==> config.mk <==
export PLATFORM = asap7
export DESIGN_NAME = fetch_stage
export DESIGN_NICKNAME = d
export VERILOG_FILES = /design/src/rtl/fetch_stage.sv
export SDC_FILE = /design/constraint.sdc
export NUM_CORES = 1
export LEC_CHECK = 0
export BUFFER_PORTS_ARGS = -buffer_cell BUFx4_ASAP7_75t_R
export CORE_UTILIZATION = 30
export CORNER = TC
export CTS_BUF_LIST = BUFx16f_ASAP7_75t_R
export DETAILED_ROUTE_END_ITERATION = 8
export PLACE_DENSITY = 0.58
export REMOVE_ABC_BUFFERS = 1
export SLEW_MARGIN = 20
export SYNTH_ARGS = -nofsm -noshare
export SYNTH_HDL_FRONTEND = slang
export SYNTH_SLANG_ARGS = --single-unit
==> constraint.sdc <==
# times in ps, capacitances in fF
create_clock -name CLK -period 425 [get_ports CLK]
set_input_delay 42.5 -clock CLK [delete_from_list [all_inputs] [get_ports CLK]]
set_output_delay 42.5 -clock CLK [all_outputs]
set_load 3 [all_outputs]
==> src/rtl/fetch_stage.sv <==
// Instruction-fetch stage: PC register, icache request and IF/ID latch.
// Optional perf counters are enabled with `define FETCH_PERF_CNT_EN.
module fetch_stage #(
  parameter logic [31:0] PC_INIT  = 32'h0000_0000,
  parameter logic [31:0] NOP_WORD = 32'h0000_0000
) (
  input  logic        CLK,
  input  logic        RST,
  input  logic        ihit,
  input  logic [31:0] iload,
  output logic        iREN,
  output logic [31:0] iaddr,
  input  logic        stall_i,
  input  logic        redirect_i,
  input  logic [31:0] target_i,
  input  logic        halt_i,
  output logic [31:0] instr_o,
  output logic [31:0] npc_o,
  output logic        valid_o,
  output logic        halted_o
`ifdef FETCH_PERF_CNT_EN
  ,
  output logic [31:0] fetch_cnt_o,
  output logic [31:0] bubble_cnt_o
`endif
);

  typedef enum logic {FETCH, HALTED} state_t;

  localparam logic [31:0] PC_RESET = PC_INIT & 32'hFFFF_FFFC;

  state_t      state, state_next;
  logic [31:0] pc, pc_next;
  logic [31:0] instr_next, npc_next;
  logic        valid_next, halted_next;
  logic [31:0] pc_plus4;
  logic [31:0] redirect_pc;
  logic        fetch_inc, bubble_inc;

  assign pc_plus4    = pc + 32'd4;
  assign redirect_pc = target_i & 32'hFFFF_FFFC;

  always_ff @(posedge CLK) begin
    if (RST) begin
      state    <= FETCH;
      pc       <= PC_RESET;
      instr_o  <= NOP_WORD;
      npc_o    <= 32'h0000_0000;
      valid_o  <= 1'b0;
      halted_o <= 1'b0;
    end else begin
      state    <= state_next;
      pc       <= pc_next;
      instr_o  <= instr_next;
      npc_o    <= npc_next;
      valid_o  <= valid_next;
      halted_o <= halted_next;
    end
  end

  // Redirect outranks halt because a halt seen alongside a redirect is wrong-path.
  always_comb begin
    state_next  = state;
    pc_next     = pc;
    instr_next  = instr_o;
    npc_next    = npc_o;
    valid_next  = valid_o;
    halted_next = halted_o;
    iREN        = 1'b0;
    iaddr       = pc;
    fetch_inc   = 1'b0;
    bubble_inc  = 1'b0;
    case (state)
      FETCH: begin
        iREN = 1'b1;
        if (redirect_i) begin
          pc_next    = redirect_pc;
          instr_next = NOP_WORD;
          valid_next = 1'b0;
        end else if (halt_i) begin
          state_next  = HALTED;
          halted_next = 1'b1;
          instr_next  = NOP_WORD;
          valid_next  = 1'b0;
        end else if (stall_i) begin
          bubble_inc = 1'b1;
        end else if (ihit) begin
          instr_next = iload;
          npc_next   = pc_plus4;
          valid_next = 1'b1;
          pc_next    = pc_plus4;
          fetch_inc  = 1'b1;
        end else begin
          instr_next = NOP_WORD;
          valid_next = 1'b0;
          bubble_inc = 1'b1;
        end
      end
      HALTED: begin
        instr_next  = NOP_WORD;
        valid_next  = 1'b0;
        halted_next = 1'b1;
      end
      default: begin
        state_next = FETCH;
      end
    endcase
  end

`ifdef FETCH_PERF_CNT_EN
  always_ff @(posedge CLK) begin
    if (RST) begin
      fetch_cnt_o  <= 32'h0000_0000;
      bubble_cnt_o <= 32'h0000_0000;
    end else begin
      if (fetch_inc)  fetch_cnt_o  <= fetch_cnt_o + 32'd1;
      if (bubble_inc) bubble_cnt_o <= bubble_cnt_o + 32'd1;
    end
  end
`else
  logic unused_cnt;
  assign unused_cnt = fetch_inc ^ bubble_inc;
`endif

endmodule

# Word level (Yosys, flattened, before mapping)

Cells that the tools add are included.

Output and inout bits: 99
Word-level logic and storage cells: 41
Input port bits: 70
Register bits: 99

Add/sub/neg operators: 1
Bitwise gates (word level): 4
Equality and inequality tests: 5
Reduce and logical (&&, ||, !) cells: 4
Muxes and demuxes: 21

Operators by type and width:

| operator                                              | number |
|---|---|
| two-way mux 32 bit                                    | 8 |
| case mux 32 bit (2 select lines)                      | 1 |
| adder 32 x 3 -> 32 bit, second input constant         | 1 |
| two-way mux 1 bit                                     | 10 |
| inequality test 2 bit, second input constant          | 3 |
| AND reduction 5 bit                                   | 1 |
| inequality test 4 bit, second input constant          | 1 |
| inverter 1 bit                                        | 4 |
| case mux 1 bit (2 select lines)                       | 2 |
| AND reduction 4 bit                                   | 1 |
| inequality test 2 x 1 -> 1 bit, second input constant | 1 |
| AND reduction 2 bit                                   | 1 |
| nonzero test 2 bit                                    | 1 |

# Logic depth before layout (Yosys ltp)

Gate-level depths: netlist of the first run.

Depth after elaboration: 5
Mapped depth: 8
Depth with buffers taken out: 5

# Least setup slack after synthesis of the first run

Ideal clock, no wire load.

Kind: register to register
From: register pc[3] (netlist: iaddr[3])
To: register npc_o[27]
Arrival time: 287.4 ps
Period minus slack after synthesis: 307.8 ps
Required time: 404.6 ps
Setup time: 20.4 ps
Stages on the path, launching flop included: 8
Buffers on the path: 2
Slack: 117.2 ps
Cell sequence: DFFHQNx1 OR5x1 OR4x1 BUFx3 BUFx4f NOR2x1 AND5x1 AO221x1

Word-level cells in the longest chain between the ends: 1

RTL lines:

| element                | line | text |
|---|---|---|
| start, declared        | 33   | `logic [31:0] pc, pc_next;` |
| start signal, assigned | 53   | `pc <= pc_next;` |
| adder 32 x 3 -> 32 bit | 40   | `assign pc_plus4 = pc + 32'd4;` |
| end signal, assigned   | 55   | `npc_o <= npc_next;` |
| end, declared          | 18   | `output logic [31:0] npc_o,` |

No other way between the ends.
A chain may end at the register's enable or synchronous reset.

# Worst setup path in the final report of the first run

From: register state
To: register pc[7] (netlist: iaddr[7])

Word-level cells in the longest chain between the ends: 2

RTL lines:

| element                              | line | text |
|---|---|---|
| start, declared                      | 32   | `state_t state, state_next;` |
| start signal, assigned               | 52   | `state <= state_next;` |
| inverter 1 bit (no source line)      | --   |  |
| AND reduction 4 bit (no source line) | --   |  |

No other way between the ends.

==> results.cfg, run 1 <==
[run_status]
status = finished clean

[clocking]
cts_tree = built
hold_buffers = 0
insertion_delay_ps = 49
path_clk_slew_ps = 13
clockBufferDepth = 2
ctsHtreeMaxLevel = 3
cts_root_buf = BUFx16f
numCtsBuffers = 9
cts_setup_buffers = 0
cts-resized-gates = 0
cts.sinks = 95

[run]
drv_cap = 0

[sta]
finalMaxSlewViolations = 0
hold_violations = 0
maxSlewHeadroom_pct = 48.56
setup_tns_ps = 0
fmax_mhz = 2860
post-route-min-period_ps = 349.6
rsz0062_at_grt = false
fin_crit_sh_pct = 82.26
tightest_slew_ps = 164.6
fin_worst_skew_ps = 4.044
finalSetupViolations = 0

[grt]
track_usage_pct = 7.544
grt_pass1_vias = 5648
grt_overflow = 0
grt_pass1_wl_mm = 3.095
grt_max_degree = 38

[routing]
wl_m3_um = 870
ant_nets = 0
wl_per_cell_um = 2.205
wl_m4_um = 243
wl_mm = 2.035
firstDrtPassIters = 3
vias_per_cell = 6.642
drt_iter0_markers = 110
num_vias = 6131
drc = 0
wl_m2_um = 861

[synth]
post_synth_num_cell_types = 30
ys_ff_latch = 95
synthFlopType = DFFHQNx1
postSynthAreaPerCell_um2 = 0.1157
synth_area_leaders = DFFHQNx1 36%, AO21x1 9.5%, NOR2x1 7.4%
synthCells = 662
async_flop_share_pct = 0
seq_area_frac_synth_pct = 36.17
synth.most_common_cell = INVx1
syn_area_um2 = 76.59
synth_common_cells = 102 x INVx1, 95 x DFFHQNx1, 83 x AO21x1
yosys_warnings = 1
netlist.area_leader.share_pct = 36.17
yosysTopAreaCell = DFFHQNx1

[placed_design]
dpl.hpwl_mm = 1.456
portBuffers = 162
gp_congestion = 0.5250

[power_and_ir_drop]
power.leakage_uw = 0.1019
power.total_uw = 726.1
powerDensity_nw_per_um2 = 7349
max-vdd-ir-drop_v = 0.003332

[floorplanning]
ios = 169
die_y_um = 17.98
start_util_pct = 30.70
rows = 58
dieArea_um2 = 323.2
fp.dieW_um = 17.98
core_area_um2 = 249.5

[worst_setup_path]
crit_type = reg -> reg
cp_max_fo = 14
cp.arrival_ps = 386
slowest_delay_ps = 84
critPathBufInv = 2
end_kind = register
worst_path_dominant_cell_family = simple AND/OR/NAND/NOR gates
path_cells = INVx1, OR4x1, NAND2x1, BUFx6f, OA211x2, AOI211x1
slowest_stage = DFFHQNx1
crit_path_start_kind = register
crit_required_ps = 461

[finish]
drive_gt1_share_pct = 36.06
n_antenna_cell = 0
syn_to_final_growth_pct = 29.01
fillers = 1281
layout.nets = 872

[hold_path]
min_path_type = in -> reg
[placed cells by master (no fill, tap or decap), types with 9 or more instances in the layout]
cell / n
AOI21x1: 15
XNOR2x2: 13
INVx1: 102
OR4x1: 23
OA211x2: 11
AO21x1: 83
DFFHQNx1: 95
BUFx4: 162
OA21x2: 16
AND2x2: 47
OR2x2: 9
NOR2x1: 65
BUFx3: 13
OR3x1: 24
OAI21x1: 17
BUFx16f: 13
NAND2x1: 26
AND3x1: 16
AO32x1: 15
AND4x1: 12
[stage by stage]
step	setup slack (ps)	instances	cell area, um2	util [%]	hold slack (ps)
floorplan	-56.39	614	72.78	-	37.21
global placement	82.91	907	94.20	37.76	65.39
detailed placement	82.80	907	94.20	37.76	66.63
CTS	76.63	923	98.81	39.61	37.44
global route	61.67	923	98.81	39.61	37.14
finish	75.40	923	98.81	39.61	39.46
[registers in the layout (all words and copies together), names as in the netlist]
register  flops
valid_o       1
instr_o      32
iaddr        30
halted_o      1
npc_o        30
state         1
[power breakdown]
part           switching, uW  internal [uW]  total [uW]  leakage (uW)
clock network            115            212         327       0.00690
registers               12.0            279         292        0.0210
logic                   52.8           54.7         108        0.0740
total                    180            546         726         0.102
[worst register-to-register path, stage delays in order (launching register included)]
cell      delay [ps]
DFFHQNx1          84
INVx1             33
OR4x1             62
NAND2x1           71
BUFx6f            44
OA211x2           32
AOI211x1          11
[cells by family (layout without fill, tap and decap cells)]
| family | count (synthesis) | after routing | share of synthesized area (%) |
|---|---|---|---|
| buf+inv | 153 | 295 | 10.97 |
| other cells | 1 | 4 | 0.05711 |
| simple gates | 233 | 233 | 27.76 |
| compound gates | 166 | 166 | 22.12 |
| flops | 95 | 95 | 36.17 |
| xor+xnor | 14 | 14 | 2.932 |
[final timing paths]
kind / from / end / slack [ps] / cells past startpoint
min: iload[17] / instr_o[17]$_SDFFE_PP0P_ / 39 / 3
min reg2reg: halted_o$_SDFFE_PP0P_ / halted_o$_SDFFE_PP0P_ / 67 / 2
max: state$_SDFF_PP0_ / iaddr[7]$_SDFFE_PP0P_ / 75 / 6
max reg2reg: state$_SDFF_PP0_ / iaddr[7]$_SDFFE_PP0P_ / 75 / 6
[layer usage]
layer / vias to the layer above / part of all wire, % / GRT usage, %
M4: 65 / 12 / 3.505
M1: 2471 / - / -
M2: 3231 / 42 / 18.41
M6: 0 / 0 / 0
M3: 364 / 43 / 13.54
M5: 0 / 2.9 / 1.736
M7: - / 0 / 0
[final cells by class]
| type | instances | area (um2) | share of cell area, % |
|---|---|---|---|
| multi-input combinational | 413 | 40.44 | 40.93 |
| sequential | 95 | 27.70 | 28.04 |
| timing repair buffer | 177 | 18.02 | 18.24 |
| inverter | 102 | 4.476 | 4.530 |
| clock buffer | 13 | 4.170 | 4.220 |
| tap | 116 | 3.383 | 3.423 |
| clock inverter | 3 | 0.4374 | 0.4427 |
| tie | 4 | 0.1750 | 0.1771 |
Note: power is estimated with default switching activity, not from simulation.
==> inputs of run 2 (changes only) <==
- clock period: 425 -> 360 ps (I/O delays scaled with it)
==> results.cfg, run 2 (synthesized netlist as in run 1, its figures left out) <==
[clocking]
insertion_delay_ps = 49
cts_root_buf = BUFx16f
cts-resized-gates = 0
cts.sinks = 95
cts_setup_buffers = 0
clockBufferDepth = 2
path_clk_slew_ps = 12
hold_buffers = 0
ctsHtreeMaxLevel = 3
numCtsBuffers = 9
cts_tree = built

[routing]
wl_m3_um = 863
routed.top_layer = M5
ant_nets = 0
num_vias = 6149
wl_m4_um = 204
wl_per_cell_um = 2.191
vias_per_cell = 6.605
firstDrtPassIters = 4
drc = 0
wl_mm = 2.040
drt_iter0_markers = 107
wl_m2_um = 912

[power_and_ir_drop]
max-vdd-ir-drop_v = 0.003842
power.leakage_uw = 0.1026
powerDensity_nw_per_um2 = 8298

[worst_setup_path]
r2r-end = iaddr[19]$_SDFFE_PP0P_
cp.arrival_ps = 377
r2r_cells = 6
crit_path_start_kind = register
r2r_slack_ps = 25
crit_type = reg -> reg
end_kind = register
crit_required_ps = 402
cp_max_fo = 26
reg2reg_from = iaddr[6]$_SDFFE_PP0P_

[hold_path]
holdCritStartpoint = RST
min_path_type = in -> reg
whs_endpoint = iaddr[24]$_SDFFE_PP0P_
min_path_cells = 2

[finish]
drive_gt1_share_pct = 36.69
n_antenna_cell = 0
largest_reg_flops = 32
mostFrequentLayoutCells = 162 x BUFx4, 102 x INVx1, 95 x DFFHQNx1
layout.nets = 880
syn_to_final_growth_pct = 29.11
top_register = instr_o
layout_commonest_cell = BUFx4
design_area_um2 = 98.88
final_cells = 931

[sta]
post-route-min-period_ps = 335.2
maxSlewHeadroom_pct = 49.68
finalMaxSlewViolations = 0
fmax_mhz = 2983
finalSetupViolations = 0
hold_violations = 0
fin_crit_sh_pct = 93.12
rsz0062_at_grt = false
tightest_slew_ps = 161.0
fin_worst_skew_ps = 4.480

[floorplanning]
start_util_pct = 30.70
fp.dieW_um = 17.98
dieArea_um2 = 323.2
rows = 58
core_area_um2 = 249.5
die_y_um = 17.98
ios = 169

[grt]
track_usage_pct = 7.506
grt_overflow = 0
grt_max_degree = 49
grt_pass1_wl_mm = 3.063
grt_pass1_vias = 5602

[placed_design]
dp.cells = 915
portBuffers = 162
place_area_um2 = 95.02
gp_congestion = 0.5232
dpl.hpwl_mm = 1.440

[run_status]
status = finished clean

[run]
drv_cap = 0
## run 2: changes by cell type in the layout (fill, tap and decap cells not counted), sizes merged
cell,change
BUF,+6
INV,+3
CKINVDC,-1
## run 2: cell type report
class	instances	area, um2
clock buffer	11	3.528
clock inverter	5	0.3353
fill	1278	150.6
inverter	102	4.476
multi-input combinational	413	40.44
sequential	95	27.70
tap	116	3.383
tie	4	0.1750
timing repair buffer	185	18.84
## run 2: worst max-delay path, stage by stage (launching register included)
cell and delay (ps):
DFFHQNx1 62, OR5x1 74, OR4x1 47, BUFx6f 31
OR5x1 51, AO21x1 21, OA211x2 37
## run 2: metrics by stage
step	util, %	hold slack [ps]	power [uW]	setup WS [ps]	setup TNS, ps
2_1_floorplan	-	30.71	421.0	-114.9	-5888
3_3_place_gp	38.09	66.26	482.7	29.53	0
3_5_place_dp	38.09	65.93	482.5	29.61	0
4_1_cts	39.64	13.97	827.5	25.69	0
5_1_grt	39.64	15.75	842.2	17.17	0
6_report	39.64	16.45	820.5	24.77	0
## run 2: how the worst max path moves through the flow
stage | start | end | slack [ps] | cells after the start
final | iaddr[6]$_SDFFE_PP0P_ | iaddr[19]$_SDFFE_PP0P_ | 25 | 6
after global routing | iaddr[6]$_SDFFE_PP0P_ | iaddr[19]$_SDFFE_PP0P_ | 17 | 6
after CTS | iaddr[6]$_SDFFE_PP0P_ | iaddr[19]$_SDFFE_PP0P_ | 26 | 6
after detailed placement | iaddr[6]$_SDFFE_PP0P_ | iaddr[19]$_SDFFE_PP0P_ | 30 | 6
after global placement | iaddr[6]$_SDFFE_PP0P_ | npc_o[29]$_SDFFE_PP0P_ | 30 | 6
after floorplan | redirect_i | npc_o[4]$_SDFFE_PP0P_ | -115 | 5
## run 2: routing by layer
metal  vias up  global-route usage (%)
M4          74                   2.997
M5           0                   1.699
M6           0                       0
M1        2487                       -
M3         344                   13.18
M7           -                       0
M2        3244                   19.12
## run 2: report_power, final
group / internal [uW] / leakage, uW / total [uW] / switching [uW]
clock network: 214 / 0.00596 / 347 / 133
logic: 66.6 / 0.0756 / 132 / 65.6
registers: 330 / 0.0210 / 341 / 11.4
total: 610 / 0.103 / 821 / 210
==> inputs of run 3 (changes only) <==
- BUFFER_PORTS_ARGS: -buffer_cell BUFx4_ASAP7_75t_R -> -buffer_cell BUFx2_ASAP7_75t_R
- HOLD_SLACK_MARGIN: not set -> 10.0
==> results.cfg, run 3 (synthesized netlist as in run 1, its figures left out) <==
[run_status]
status = finished clean

[worst_setup_path]
crit_path_start_kind = register
reg2reg_from = iaddr[6]$_SDFFE_PP0P_
cp_max_fo = 26
r2r_slack_ps = 25
end_kind = register
crit_type = reg -> reg
critPathLaunch = iaddr[6]$_SDFFE_PP0P_
crit_required_ps = 401
cp.arrival_ps = 376

[clocking]
cts_tree = built
ctsHtreeMaxLevel = 3
hold_buffers = 0
cts_setup_buffers = 0
numCtsBuffers = 9
path_clk_slew_ps = 15
cts-resized-gates = 0
clockBufferDepth = 2
insertion_delay_ps = 49
cts.sinks = 95
cts_root_buf = BUFx16f

[finish]
syn_to_final_growth_pct = 23.09
layout.nets = 882
largest_reg_flops = 32
fillers = 1336
top_register = instr_o
drive_gt1_share_pct = 36.96
layout_commonest_cell = BUFx2
n_antenna_cell = 0
mostFrequentLayoutCells = 162 x BUFx2, 101 x INVx1, 95 x DFFHQNx1
utilization_pct = 37.79

[sta]
finalSetupViolations = 0
hold_violations = 0
tightest_slew_ps = 171.5
rsz0062_at_grt = false
finalMaxSlewViolations = 0
post-route-min-period_ps = 335.0
holdWs_ps = 23.87
fin_worst_skew_ps = 4.569
maxSlewHeadroom_pct = 46.41
setup_tns_ps = 0
fin_crit_sh_pct = 93.05
fmax_mhz = 2985

[routing]
vias_per_cell = 6.646
drc = 0
ant_nets = 0
wl_per_cell_um = 2.183
wl_mm = 2.037
num_vias = 6201
firstDrtPassIters = 3
drt_iter0_markers = 120

[run]
drv_cap = 0

[power_and_ir_drop]
p_int_uw = 579.8
seq_power_share_pct = 43.2
clkPwrFrac_pct = 41.6
combPwrFrac_pct = 15.2
power_switching_uw = 209.2
powerDensity_nw_per_um2 = 8370
power.leakage_uw = 0.09115
max-vdd-ir-drop_v = 0.003483
netSwitchingFraction_pct = 26.51
power.total_uw = 789.1

[floorplanning]
rows = 58
dieArea_um2 = 323.2
die_y_um = 17.98
fp.dieW_um = 17.98
core_area_um2 = 249.5
ios = 169
start_util_pct = 30.70

[placed_design]
portBuffers = 162
dpl.hpwl_mm = 1.450
gp_congestion = 0.5225

[grt]
track_usage_pct = 7.543
grt_pass1_wl_mm = 3.105
grt_overflow = 0
grt_pass1_vias = 5797
grt_max_degree = 52

[hold_path]
holdCritStartpoint = iload[15]
min_path_type = in -> reg
[run 3: area by class of cell]
cell class                      instances  area [um2]  share of cell area [%]
Multi-Input combinational cell        413       40.44                   42.90
Sequential cell                        95       27.70                   29.38
Timing Repair Buffer                  187       14.46                   15.34
Inverter                              102       4.476                   4.748
Tap cell                              116       3.383                   3.588
Clock buffer                           10       3.208                   3.402
Clock inverter                          6      0.4228                  0.4485
Tie cell                                4      0.1750                  0.1856
[run 3: metal layers]
metal	GRT usage (%)	up-vias	routed length, um
M1	-	2491	-
M2	19.30	3261	897
M3	13.52	381	862
M4	2.804	68	227
M5	1.486	0	49
M6	0	0	0
M7	0	-	0
[run 3: power groups by stage]
stage | Combinational, uW | Clock, uW | Sequential (uW)
final | 120 | 328 | 341
after global routing | 126 | 344 | 341
after detailed placement | 121 | 0 | 350
after floorplan | 70.0 | 0 | 351
after CTS | 121 | 333 | 341
after global placement | 121 | 0 | 350
[run 3: stage by stage]
step                cell area (um2)  cells  setup slack [ps]
detailed placement            90.64    917             30.45
global route                  94.27    933             18.09
finish                        94.27    933             25.01
CTS                           94.27    933             27.43
global placement              90.64    917             32.35
floorplan                     72.78    614            -114.9
[run 3: critical path, stage by stage (launching register included)]
cell and delay [ps]:
DFFHQNx1 62, OR5x1 73, OR4x1 47, BUFx6f 30, OR5x1 51, AO21x1 21
OA211x2 36
[run 3: path summary, 6_finish.rpt]
kind / end / cells past startpoint
max: iaddr[19]$_SDFFE_PP0P_ / 6
min: instr_o[15]$_SDFFE_PP0P_ / 3
max reg2reg: iaddr[19]$_SDFFE_PP0P_ / 6
min reg2reg: npc_o[25]$_SDFFE_PP0P_ / 2
